`config.mk`:
```
export PLATFORM = ihp-sg13g2
export DESIGN_NAME = mac_seq_ctrl
export DESIGN_NICKNAME = d
export VERILOG_FILES = /design/src/rtl/mac_pkg.sv /design/src/rtl/mac_sat_add.sv /design/src/rtl/mac_seq_ctrl.sv
export SDC_FILE = /design/constraint.sdc
export NUM_CORES = 1
export LEC_CHECK = 0
export ABC_AREA = 1
export BUFFER_PORTS_ARGS = -buffer_cell sg13g2_buf_2
export CAP_MARGIN = 20
export CELL_PAD_IN_SITES_DETAIL_PLACEMENT = 0
export CELL_PAD_IN_SITES_GLOBAL_PLACEMENT = 1
export CORE_MARGIN = 24
export CORE_UTILIZATION = 40
export CTS_BUF_LIST = sg13g2_buf_2
export DETAILED_ROUTE_END_ITERATION = 12
export HOLD_SLACK_MARGIN = 0.1
export PLACE_DENSITY = 0.84
export SYNTH_ARGS = -nofsm -noshare
export SYNTH_HDL_FRONTEND = slang
export SYNTH_HIERARCHICAL = 1
export SYNTH_SLANG_ARGS = --single-unit
```
`constraint.sdc`:
```
create_clock -name clk -period 5 [get_ports clk]
set_clock_uncertainty 0.1 [all_clocks]
set_input_delay 0.25 -clock clk [delete_from_list [all_inputs] [get_ports clk]]
set_output_delay 0.25 -clock clk [all_outputs]
set_load 0.02 [all_outputs]
```
`src/rtl/mac_pkg.sv`:
```
// Shared types and default sizing for the MAC sequencer/accumulator stage.
package mac_pkg;

    localparam int DEF_DATA_W = 8;
    localparam int DEF_ACC_W  = 18;
    localparam int DEF_LEN_W  = 4;

    localparam logic [DEF_ACC_W-1:0] ACC_MAX = {DEF_ACC_W{1'b1}};

    typedef enum logic [1:0] {
        IDLE  = 2'd0,
        FETCH = 2'd1,
        MAC   = 2'd2,
        DONE  = 2'd3
    } mac_state_e;

endpackage

```
`src/rtl/mac_sat_add.sv`:
```
// Combinational unsigned saturating adder: acc + product, clamped to all ones.
module mac_sat_add #(
    parameter int ACC_W  = 18,
    parameter int PROD_W = 16
) (
    input  logic [ACC_W-1:0]  acc,
    input  logic [PROD_W-1:0] product,
    output logic [ACC_W-1:0]  sum,
    output logic              sat
);

    logic [ACC_W:0] wide_s;

    // One extra bit of headroom exposes the carry-out that signals saturation
    always_comb begin
        wide_s = {1'b0, acc} + {{(ACC_W + 1 - PROD_W){1'b0}}, product};
        if (wide_s[ACC_W]) begin
            sum = {ACC_W{1'b1}};
            sat = 1'b1;
        end else begin
            sum = wide_s[ACC_W-1:0];
            sat = 1'b0;
        end
    end

endmodule

```
`src/rtl/mac_seq_ctrl.sv`:
```
// Burst sequencer: loads LEN operand pairs into the A/B registers, multiplies
// and saturating-accumulates them, then pulses done with the final sum.
module mac_seq_ctrl
    import mac_pkg::*;
#(
    parameter int DATA_W = DEF_DATA_W,
    parameter int ACC_W  = DEF_ACC_W,
    parameter int LEN_W  = DEF_LEN_W
) (
    input  logic              clk,
    input  logic              reset_n,
    input  logic              start,
    input  logic [LEN_W-1:0]  len,
    input  logic              in_valid,
    output logic              in_ready,
    output logic              ld,
    input  logic [DATA_W-1:0] a_q,
    input  logic [DATA_W-1:0] b_q,
    output logic [ACC_W-1:0]  acc_out,
    output logic              ovf,
    output logic              busy,
    output logic              done
);

    localparam int PROD_W = 2 * DATA_W;

    mac_state_e        state_r;
    mac_state_e        state_s;
    logic [LEN_W-1:0]  remaining_r;
    logic [ACC_W-1:0]  acc_r;
    logic [ACC_W-1:0]  sum_s;
    logic              ovf_r;
    logic              busy_r;
    logic              done_r;
    logic              sat_s;
    logic              in_ready_s;
    logic              ld_s;
    logic [PROD_W-1:0] product_s;

    assign product_s = PROD_W'(a_q) * PROD_W'(b_q);

    mac_sat_add #(
        .ACC_W  (ACC_W),
        .PROD_W (PROD_W)
    ) u_sat_add (
        .acc     (acc_r),
        .product (product_s),
        .sum     (sum_s),
        .sat     (sat_s)
    );

    // Next-state decode; in_ready/ld are combinational so a pair loads in the FETCH cycle itself
    always_comb begin
        state_s    = state_r;
        in_ready_s = 1'b0;
        ld_s       = 1'b0;
        case (state_r)
            IDLE: begin
                if (start) begin
                    state_s = (len == '0) ? DONE : FETCH;
                end else begin
                    state_s = IDLE;
                end
            end
            FETCH: begin
                in_ready_s = 1'b1;
                ld_s       = in_valid;
                if (in_valid) begin
                    state_s = MAC;
                end else begin
                    state_s = FETCH;
                end
            end
            MAC: begin
                if (remaining_r == LEN_W'(1)) begin
                    state_s = DONE;
                end else begin
                    state_s = FETCH;
                end
            end
            DONE: begin
                state_s = IDLE;
            end
            default: begin
                state_s = IDLE;
            end
        endcase
    end

    // State, burst counter, accumulator and registered status flags
    always_ff @(posedge clk or negedge reset_n) begin
        if (!reset_n) begin
            state_r     <= IDLE;
            remaining_r <= '0;
            acc_r       <= '0;
            ovf_r       <= 1'b0;
            busy_r      <= 1'b0;
            done_r      <= 1'b0;
        end else begin
            state_r <= state_s;
            busy_r  <= (state_s == FETCH) || (state_s == MAC);
            done_r  <= (state_s == DONE);
            case (state_r)
                IDLE: begin
                    if (start) begin
                        remaining_r <= len;
                        acc_r       <= '0;
                        ovf_r       <= 1'b0;
                    end
                end
                MAC: begin
                    remaining_r <= remaining_r - LEN_W'(1);
                    acc_r       <= sum_s;
                    ovf_r       <= ovf_r | sat_s;
                end
                default: begin
                    remaining_r <= remaining_r;
                end
            endcase
        end
    end

    assign in_ready = in_ready_s;
    assign ld       = ld_s;
    assign acc_out  = acc_r;
    assign ovf      = ovf_r;
    assign busy     = busy_r;
    assign done     = done_r;

endmodule

```
=== Word-level counts from Yosys, hierarchy flattened ===
Index checks and enable logic that the tools add are counted.

* Bits in registers: 27
* Input bits: 24
* Logic and storage cells: 38

* $add $sub $neg: 2
* $mul: 1
* Eq/ne operators: 8
* Mux-type cells: 15
* Bitwise gates (word level): 1
* Reduce and logical (&&, ||, !) cells: 5

{| class="wikitable"
|+ Operators by type and width
! operator !! number
|-
| $mux 18 || 2
|-
| $pmux 18 s2 || 1
|-
| $add 18x16->19 || 1
|-
| $mul 8x8->16 || 1
|-
| $eq 2x2->1 const B || 4
|-
| $mux 2 || 4
|-
| $pmux 2 s4 || 1
|-
| $pmux 4 s2 || 1
|-
| $eq 2x1->1 const B || 2
|-
| $eq 4x1->1 const B || 1
|-
| $logic_not 4->1 || 1
|-
| $mux 1 || 4
|-
| $mux 4 || 1
|-
| $sub 4x1->4 const B || 1
|-
| $logic_not 2->1 || 1
|-
| $ne 2x2->1 const B || 1
|-
| $pmux 1 s2 || 1
|-
| $reduce_and 2->1 || 1
|-
| $reduce_bool 2->1 || 1
|-
| $logic_or 1x1->1 || 1
|-
| $or 1x1->1 || 1
|}

=== Longest topological paths before layout ===
Gate-level depths: netlist (run 1).

* Depth in word-level cells: 6
* Depth in mapped cells: 41
* Gate-level depth less buffers: 40

=== Modules after synthesis ===
The synthesis (run 1) kept the hierarchy.

{| class="wikitable"
|+ Modules (own cells, without submodules)
! module !! times used !! cells each !! area each (um^2) !! sequential area each (um^2)
|-
| mac_seq_ctrl || 1 || 581 || 6450.1 || 1322.7
|-
| mac_sat_add || 1 || 148 || 1308.2 || 0.0
|}

=== Worst setup path after synthesis (run 1) ===
No wires, ideal clock.

* Path type: in2reg
* From: in b_q[3]
* To: reg acc_r[13], in the netlist acc_out[13]
* Arrival: 2774 ps
* Path slack: 1996 ps
* Stages on the path: 34
* Buffers on the path: 3
* Cell sequence: buf_8 -> nand2_2 -> xnor2_1 -> xnor2_1 -> nand3_1 -> buf_4 -> nand3_1 -> nand3_1 -> and2_1 -> inv_1 -> nor2_1 -> o21ai_1 -> nand2_2 -> nand2_2 -> nand2_2 -> nand3_1 -> nand3_1 -> nand2_2 -> nand3_1 -> nand2_2 -> nand3_1 -> nor2b_1 -> nand2_1 -> nand2_1 -> nor2_1 -> nand2_2 -> nand2_2 -> nand2_2 -> nand2_2 -> nand2_2 -> buf_8 -> nand2_1 -> inv_1 -> o21ai_1

* Longest elaborated chain between the ends: 4

{| class="wikitable"
|+ RTL lines
! item !! line !! RTL
|-
| start: declaration || mac_seq_ctrl.sv:18 || <nowiki>input logic [DATA_W-1:0] b_q,</nowiki>
|-
| $mul 8x8->16 || mac_seq_ctrl.sv:40 || <nowiki>assign product_s = PROD_W'(a_q) * PROD_W'(b_q);</nowiki>
|-
| via product_s[13] || mac_seq_ctrl.sv:38 || <nowiki>logic [PROD_W-1:0] product_s;</nowiki>
|-
| $add 18x16->19 || mac_sat_add.sv:16 || <nowiki>wide_s = {1'b0, acc} + {{(ACC_W + 1 - PROD_W){1'b0}}, product};</nowiki>
|-
| $mux 18 || mac_sat_add.sv:17 || <nowiki>if (wide_s[ACC_W]) begin</nowiki>
|-
| via sum_s[13] || mac_seq_ctrl.sv:31 || <nowiki>logic [ACC_W-1:0] sum_s;</nowiki>
|-
| $pmux 18 s2 || mac_seq_ctrl.sv:103 || <nowiki>case (state_r)</nowiki>
|-
| end signal: assignment || mac_seq_ctrl.sv:113 || <nowiki>acc_r <= sum_s;</nowiki>
|-
| end: declaration || mac_seq_ctrl.sv:30 || <nowiki>logic [ACC_W-1:0] acc_r;</nowiki>
|}

The timed path passes the listed nets, and every way through them passes these cells.
A chain may end at the register's enable or synchronous reset.

=== Worst setup path in the final report (run 1) ===
* From: in a_q[1]
* To: reg acc_r[0], in the netlist acc_out[0]

* Longest elaborated chain between the ends: 4

{| class="wikitable"
|+ RTL lines
! item !! line !! RTL
|-
| start: declaration || mac_seq_ctrl.sv:17 || <nowiki>input logic [DATA_W-1:0] a_q,</nowiki>
|-
| $mul 8x8->16 || mac_seq_ctrl.sv:40 ||
|-
| via product_s[13] || mac_seq_ctrl.sv:38 ||
|-
| $add 18x16->19 || mac_sat_add.sv:16 ||
|-
| $mux 18 || mac_sat_add.sv:17 ||
|-
| via sum_s[0] || mac_seq_ctrl.sv:31 ||
|-
| $pmux 18 s2 || mac_seq_ctrl.sv:103 ||
|}

The timed path passes the listed nets, and every way through them passes these cells.

==> run_results.csv, run 1 <==
group,metric,value,unit
clock_network,clock-sinks,27,
clock_network,cts-htree-levels,2,
sta,fin_crit_sh,64.88,%
synth,yosys.cell_types.count,32,
synth,ys_top_cells_by_count,"nand2_1 (197), inv_1 (98), nor2_1 (52)",
final_layout,multi_input_comb_area,5421,µm²
power,p_per_area,185.6,nW/µm²
sta,setup_viol,0,
global_routing,overflow,0,
clock_network,cts_buffers,5,
critical_path,critical_path_required,4990,ps
global_routing,grt_max_degree,9,
sta,rsz0062_at_grt,"no",
clock_network,clock_latency,210,ps
critical_path,cp_common_cell,"nand2_2",
final_layout,finish.instance_area,7858,µm²
power,peakVddDrop,11.80,mV
clock_network,tritoncts,"done",
final_layout,nFillCells,1296,
clock_network,holdBufCountCts,0,
final_layout,area.growth.synth_to_final,1.286,%
sta,fin_setup_tns,0,ps
critical_path,crit_slowest_cell,"nand3_1",
synth,syn_avg_cell_area,10.64,µm²
synth,ys_ff_latch,27,
critical_path,r2r_cells,23,
detailed_routing,metal3WireLength,5782,µm
detailed_routing,drc,0,
placed_design,io_buffers,46,
detailed_routing,wl_per_cell,16.96,µm
clock_network,path_clk_slew,70,ps
sta,period_minus_slack,3244,ps
clock_network,cts_buffer_depth,2,
min_path,min_path_type,"input pin to async pin",
synth,ys_top_cells_by_area,"nand2_1 (18%), dfrbpq_1 (17%), xnor2_1 (9.5%)",
sta,hold_viol,0,
synth,synth.cell_area,7758,µm²
critical_path,cpPeakStageDelay,190,ps
detailed_routing,vias,4024,
global_routing,grt_first_pass_wirelength,22360,µm
detailed_routing,top_layer_used,"Metal4",
floorplanning,io_pins,47,
floorplanning,rows,36,
critical_path,path_class,"input pin to flop",
sta,fanout_violations,0,
sta,slew_headroom,90.04,%
clock_network,cts_resized,0,
synth,synthCells,729,
job,cap_violations,0,
detailed_routing,wl_metal4,206,µm
detailed_routing,drt-metal2-wl,7056,µm
synth,yosysWarnings,4,
power,p_leak,711.2,nW
critical_path,crit_path_end_kind,"flop",
final_layout,diodes,0,
critical_path,crit_path_max_fanout,8,
detailed_routing,final_antenna_net_count,0,
placed_design,dp_hpwl,11400,µm
floorplanning,nWellTaps,0,
synth,synth_top_area_share,18.43,%
final_layout,layout.nets,794,
final_layout,layout-drive-gt1-share,15.08,%
floorplanning,die_area,35070,µm²
floorplanning,core,18940,µm²
detailed_routing,finalWirelength,13050,µm
floorplanning,die_x,187.3,µm
synth,dominantRegCellSynth,"dfrbpq_1",
clock_network,postCtsSetupRepairBufs,0,
detailed_routing,vias_per_cell,5.233,
final_layout,seq_area,1323,µm²
synth,seq_area_frac_synth,17.05,%
global_routing,grt_antenna_before_repair,0,
synth,syn-num-nets,753,
sta,worst_slew_pin_slew,249.8,ps
synth,synth.largest_area_cell,"nand2_1",
global_routing,track_usage,5.036,%
critical_path,critPathArrivalTime,3230,ps
floorplanning,fp.dieH,187.3,µm
status,outcome,"finished, final reports clean",
global_routing,grt_pass1_vias,4134,
sta,max_freq,0.3083,GHz
sta,slew_viol_final,0,
detailed_routing,drt_iter0_markers,134,
placed_design,gp_congestion,0.4721,
detailed_routing,firstDrtPassIters,4,
floorplanning,start_util,40.96,%
synth,synth_most_common_cell,"nand2_1",
critical_path,worstSetupStartpointType,"input pin",
placed_design,placed_cell_area,7807,µm²
clock_network,cts_root_buf,"buf_2",
==> state kept, by name (all words and copies together), names as in the netlist <==
signal / flops
acc_out: 18
remaining_r: 4
state_r: 2
busy: 1
done: 1
ovf: 1
==> cell families (layout without fill, tap and decap cells) <==
group | count (synthesis) | count (layout) | synth area share, %
buffers and inverters | 125 | 165 | 13.07
DFF | 27 | 27 | 17.05
AOI/OAI and AO/OA | 82 | 82 | 9.868
xor gates and xnor gates | 90 | 90 | 16.84
and+or+nand+nor | 405 | 405 | 43.17
==> path summary, 6_finish.rpt <==
check,startpoint,endpoint,slack (ps)
worst max-delay path,a_q[1],acc_out[0],1760
worst min-delay path,reset_n,busy,160
worst max register to register,acc_out[0],acc_out[0],2940
worst min register to register,remaining_r[3],remaining_r[3],220
max in group asynchronous,reset_n,acc_out[0],4110
min in group clk,len[2],remaining_r[2],180
==> power by group <==
part,switching (W),internal (W),total [W]
clock,0.0000409,0.0000207,0.0000622
combinational,0.000549,0.000406,0.000955
sequential,0.0000445,0.000397,0.000441
total,0.000635,0.000823,0.00146
==> critical path, delay by kind of cell <==
kind | cells | cell delay [ps]
xor gates and xnor gates | 2 | 290
AOI/OAI and AO/OA | 2 | 210
and+or+nand+nor | 25 | 2120
buffers and inverters | 4 | 370
==> final cells by class <==
cell class	count	area share (%)
Clock buffer	5	0.5772
Clock inverter	1	0.06927
Inverter	103	7.296
Multi-Input combinational cell	577	68.99
Sequential cell	27	16.83
Timing Repair Buffer	56	6.234
==> layer usage <==
layer | track usage [%] | vias to the layer above
Metal1 | - | 2320
Metal2 | 12.11 | 1669
Metal3 | 8.418 | 35
Metal4 | 0 | 0
Metal5 | 0 | -
==> layout by cell type, fill, tap and decap left out, types with 3 or more instances in the layout <==
cell	instances
inv_1	99
nor3_1	5
nand2b_1	9
nand2_1	197
or2_2	5
inv_2	4
nand3_1	50
o21ai_1	38
a21oi_1	37
or2_1	6
nand2_2	49
xor2_1	39
dfrbpq_1	27
xnor2_1	51
nor2b_1	14
nor2_1	52
and2_1	9
a22oi_1	3
buf_1	10
buf_2	51
a21o_1	3
==> metrics by stage <==
step / total power, W / cells / setup WS [ps] / utilization [%] / hold slack, ps
2_1_floorplan: 0.001237 / 729 / 1996 / - / 168.9
3_3_place_gp: 0.001403 / 763 / 1577 / 41.22 / 182.4
3_5_place_dp: 0.001409 / 763 / 1501 / 41.22 / 184.7
4_1_cts: 0.001469 / 769 / 1741 / 41.48 / 147.8
5_1_grt: 0.001607 / 769 / 1372 / 41.48 / 137.7
6_report: 0.001458 / 769 / 1756 / 41.48 / 160.2
Power figures use the tool's default switching activity.
==> run 2: changes to the inputs <==
==> constraint.sdc (replaced) <==
create_clock -name clk -period 3.2 [get_ports clk]
set_clock_uncertainty 0.1 [all_clocks]
set_input_delay 0.16 -clock clk [delete_from_list [all_inputs] [get_ports clk]]
set_output_delay 0.16 -clock clk [all_outputs]
set_load 0.02 [all_outputs]
==> run 2 against run 1 <==
Effect of this change: non-clock buffer count grew 54; die area is the same; final area grew 8.0%; critical path type unchanged; critical endpoint is now acc_out[6]; largest cell class unchanged; largest power group unchanged.
==> run_results.csv, run 2 (synthesis gave the netlist of run 1 again) <==
group,metric,value,unit
final_layout,final_cell_mix,"nand2_1 (180), inv_1 (99), nand2_2 (66)",
clock_network,path_clk_slew,70,ps
global_routing,grt_max_degree,9,
sta,fin_crit_sh,91.83,%
final_layout,layout-drive-gt1-share,17.98,%
sta,slew_headroom,90.78,%
critical_path,path_delay_family,"simple AND/OR/NAND/NOR gates",
critical_path,path_class,"input pin to flop",
placed_design,gp_congestion,0.4763,
critical_path,rrSetupSlack,1200,ps
floorplanning,io_pins,47,
power,p_per_area,283.3,nW/µm²
detailed_routing,wl_per_cell,16.31,µm
final_layout,diodes,0,
status,outcome,"finished, final reports clean",
critical_path,cp.depth,31,
detailed_routing,final_antenna_net_count,0,
final_layout,largest_reg_flops,18,
sta,slew_viol_final,0,
sta,max_freq,0.3403,GHz
critical_path,timing.rr.end,"acc_out[6]",
floorplanning,core,18940,µm²
power,total_power,0.002404,W
power,peakVddDrop,13.00,mV
final_layout,seq_area,1323,µm²
critical_path,reg2reg_from,"acc_out[0]",
floorplanning,die_area,35070,µm²
global_routing,grt_pass1_vias,4280,
clock_network,clock_latency,210,ps
global_routing,overflow,0,
floorplanning,start_util,40.96,%
global_routing,grt_first_pass_wirelength,22530,µm
sta,hold_viol,0,
critical_path,cp_common_cell,"nand2_2",
critical_path,crit_path_max_fanout,8,
sta,holdWs,119.6,ps
floorplanning,rows,36,
critical_path,critPathArrivalTime,2910,ps
clock_network,tritoncts,"done",
min_path,holdPathStages,5,
final_layout,nFillCells,1292,
min_path,hold_path_end,"busy",
floorplanning,die_x,187.3,µm
global_routing,track_usage,5.074,%
min_path,min_path_type,"input pin to flop",
sta,period_minus_slack,2939,ps
floorplanning,nWellTaps,0,
detailed_routing,drt_iter0_markers,146,
detailed_routing,vias_per_cell,5.086,
detailed_routing,firstDrtPassIters,4,
detailed_routing,finalWirelength,13420,µm
critical_path,worstSetupStartpointType,"input pin",
clock_network,clock-sinks,27,
final_layout,area.growth.synth_to_final,9.354,%
placed_design,dp_hpwl,11440,µm
final_layout,multi_input_comb_area,5530,µm²
final_layout,postLayoutCoreUtil,44.79,%
critical_path,crit_slowest_cell,"xor2_1",
clock_network,cts_buffer_depth,2,
clock_network,cts_buffers,5,
detailed_routing,vias,4186,
power,p_leak,676.1,nW
placed_design,io_buffers,46,
job,cap_violations,0,
sta,fanout_violations,0,
final_layout,layout.nets,848,
min_path,hold_start,"in_valid",
detailed_routing,drc,0,
critical_path,critical_path_required,3180,ps
critical_path,path_buf_inv,4,
clock_network,cts-htree-levels,2,
floorplanning,fp.dieH,187.3,µm
critical_path,crit_path_end_kind,"flop",
sta,fin_setup_tns,0,ps
sta,worst_slew_pin_slew,231.2,ps
critical_path,r2r_cells,23,
global_routing,grt_antenna_before_repair,0,
clock_network,cts_root_buf,"buf_2",
sta,setup_viol,0,
final_layout,final_common_cell,"nand2_1",
critical_path,cpPeakStageDelay,160,ps
[run 2: worst min-delay path, cell delays in order]
cell and delay, ps:
buf_2 60, inv_1 40, nor2_1 60, inv_1 40
o21ai_1 40
[run 2: timing repair]
| item | in CTS | in global routing |
|---|---|---|
| endpoints found under the hold margin | 10 | 0 |
| hold buffers | 5 | 0 |
| gates resized for setup | 0 | 37 |
| setup buffers | 0 | 14 |
| setup endpoints to repair | 0 | 19 |
[run 2: cell type report]
cell class	instances	share of cell area [%]
multi-input combinational	577	65.18
inverter	103	6.758
clock inverter	1	0.06416
timing repair buffer	110	11.87
clock buffer	5	0.5346
sequential	27	15.59
[run 2: power breakdown]
part           switching [W]  internal, W
sequential         0.0000675     0.000619
clock              0.0000647    0.0000324
combinational       0.000905     0.000714
[run 2: stage by stage]
step	cell area (µm²)	worst slack, ps	instances
floorplan	7758	286.1	729
finish	8484	261.4	823
detailed placement	8087	-47.08	798
global placement	8087	33.38	798
CTS	8219	170.8	809
global route	8484	-30.10	823
[run 2: layer usage]
| layer | vias up | wire, µm | global-route usage (%) |
|---|---|---|---|
| Metal3 | 27 | 5800 | 8.312 |
| Metal4 | 0 | 178 | 0.09974 |
| Metal5 | - | 0 | 0 |
| Metal1 | 2438 | - | - |
| Metal2 | 1721 | 7445 | 12.32 |
[run 2: worst max-delay path by stage]
stage | startpoint | slack (ps) | endpoint
6_report | b_q[7] | 260 | acc_out[6]
5_1_grt | b_q[7] | -30 | acc_out[5]
4_1_cts | a_q[1] | 170 | acc_out[6]
3_5_place_dp | a_q[1] | -50 | acc_out[2]
3_3_place_gp | a_q[1] | 30 | acc_out[1]
2_1_floorplan | b_q[3] | 290 | acc_out[13]
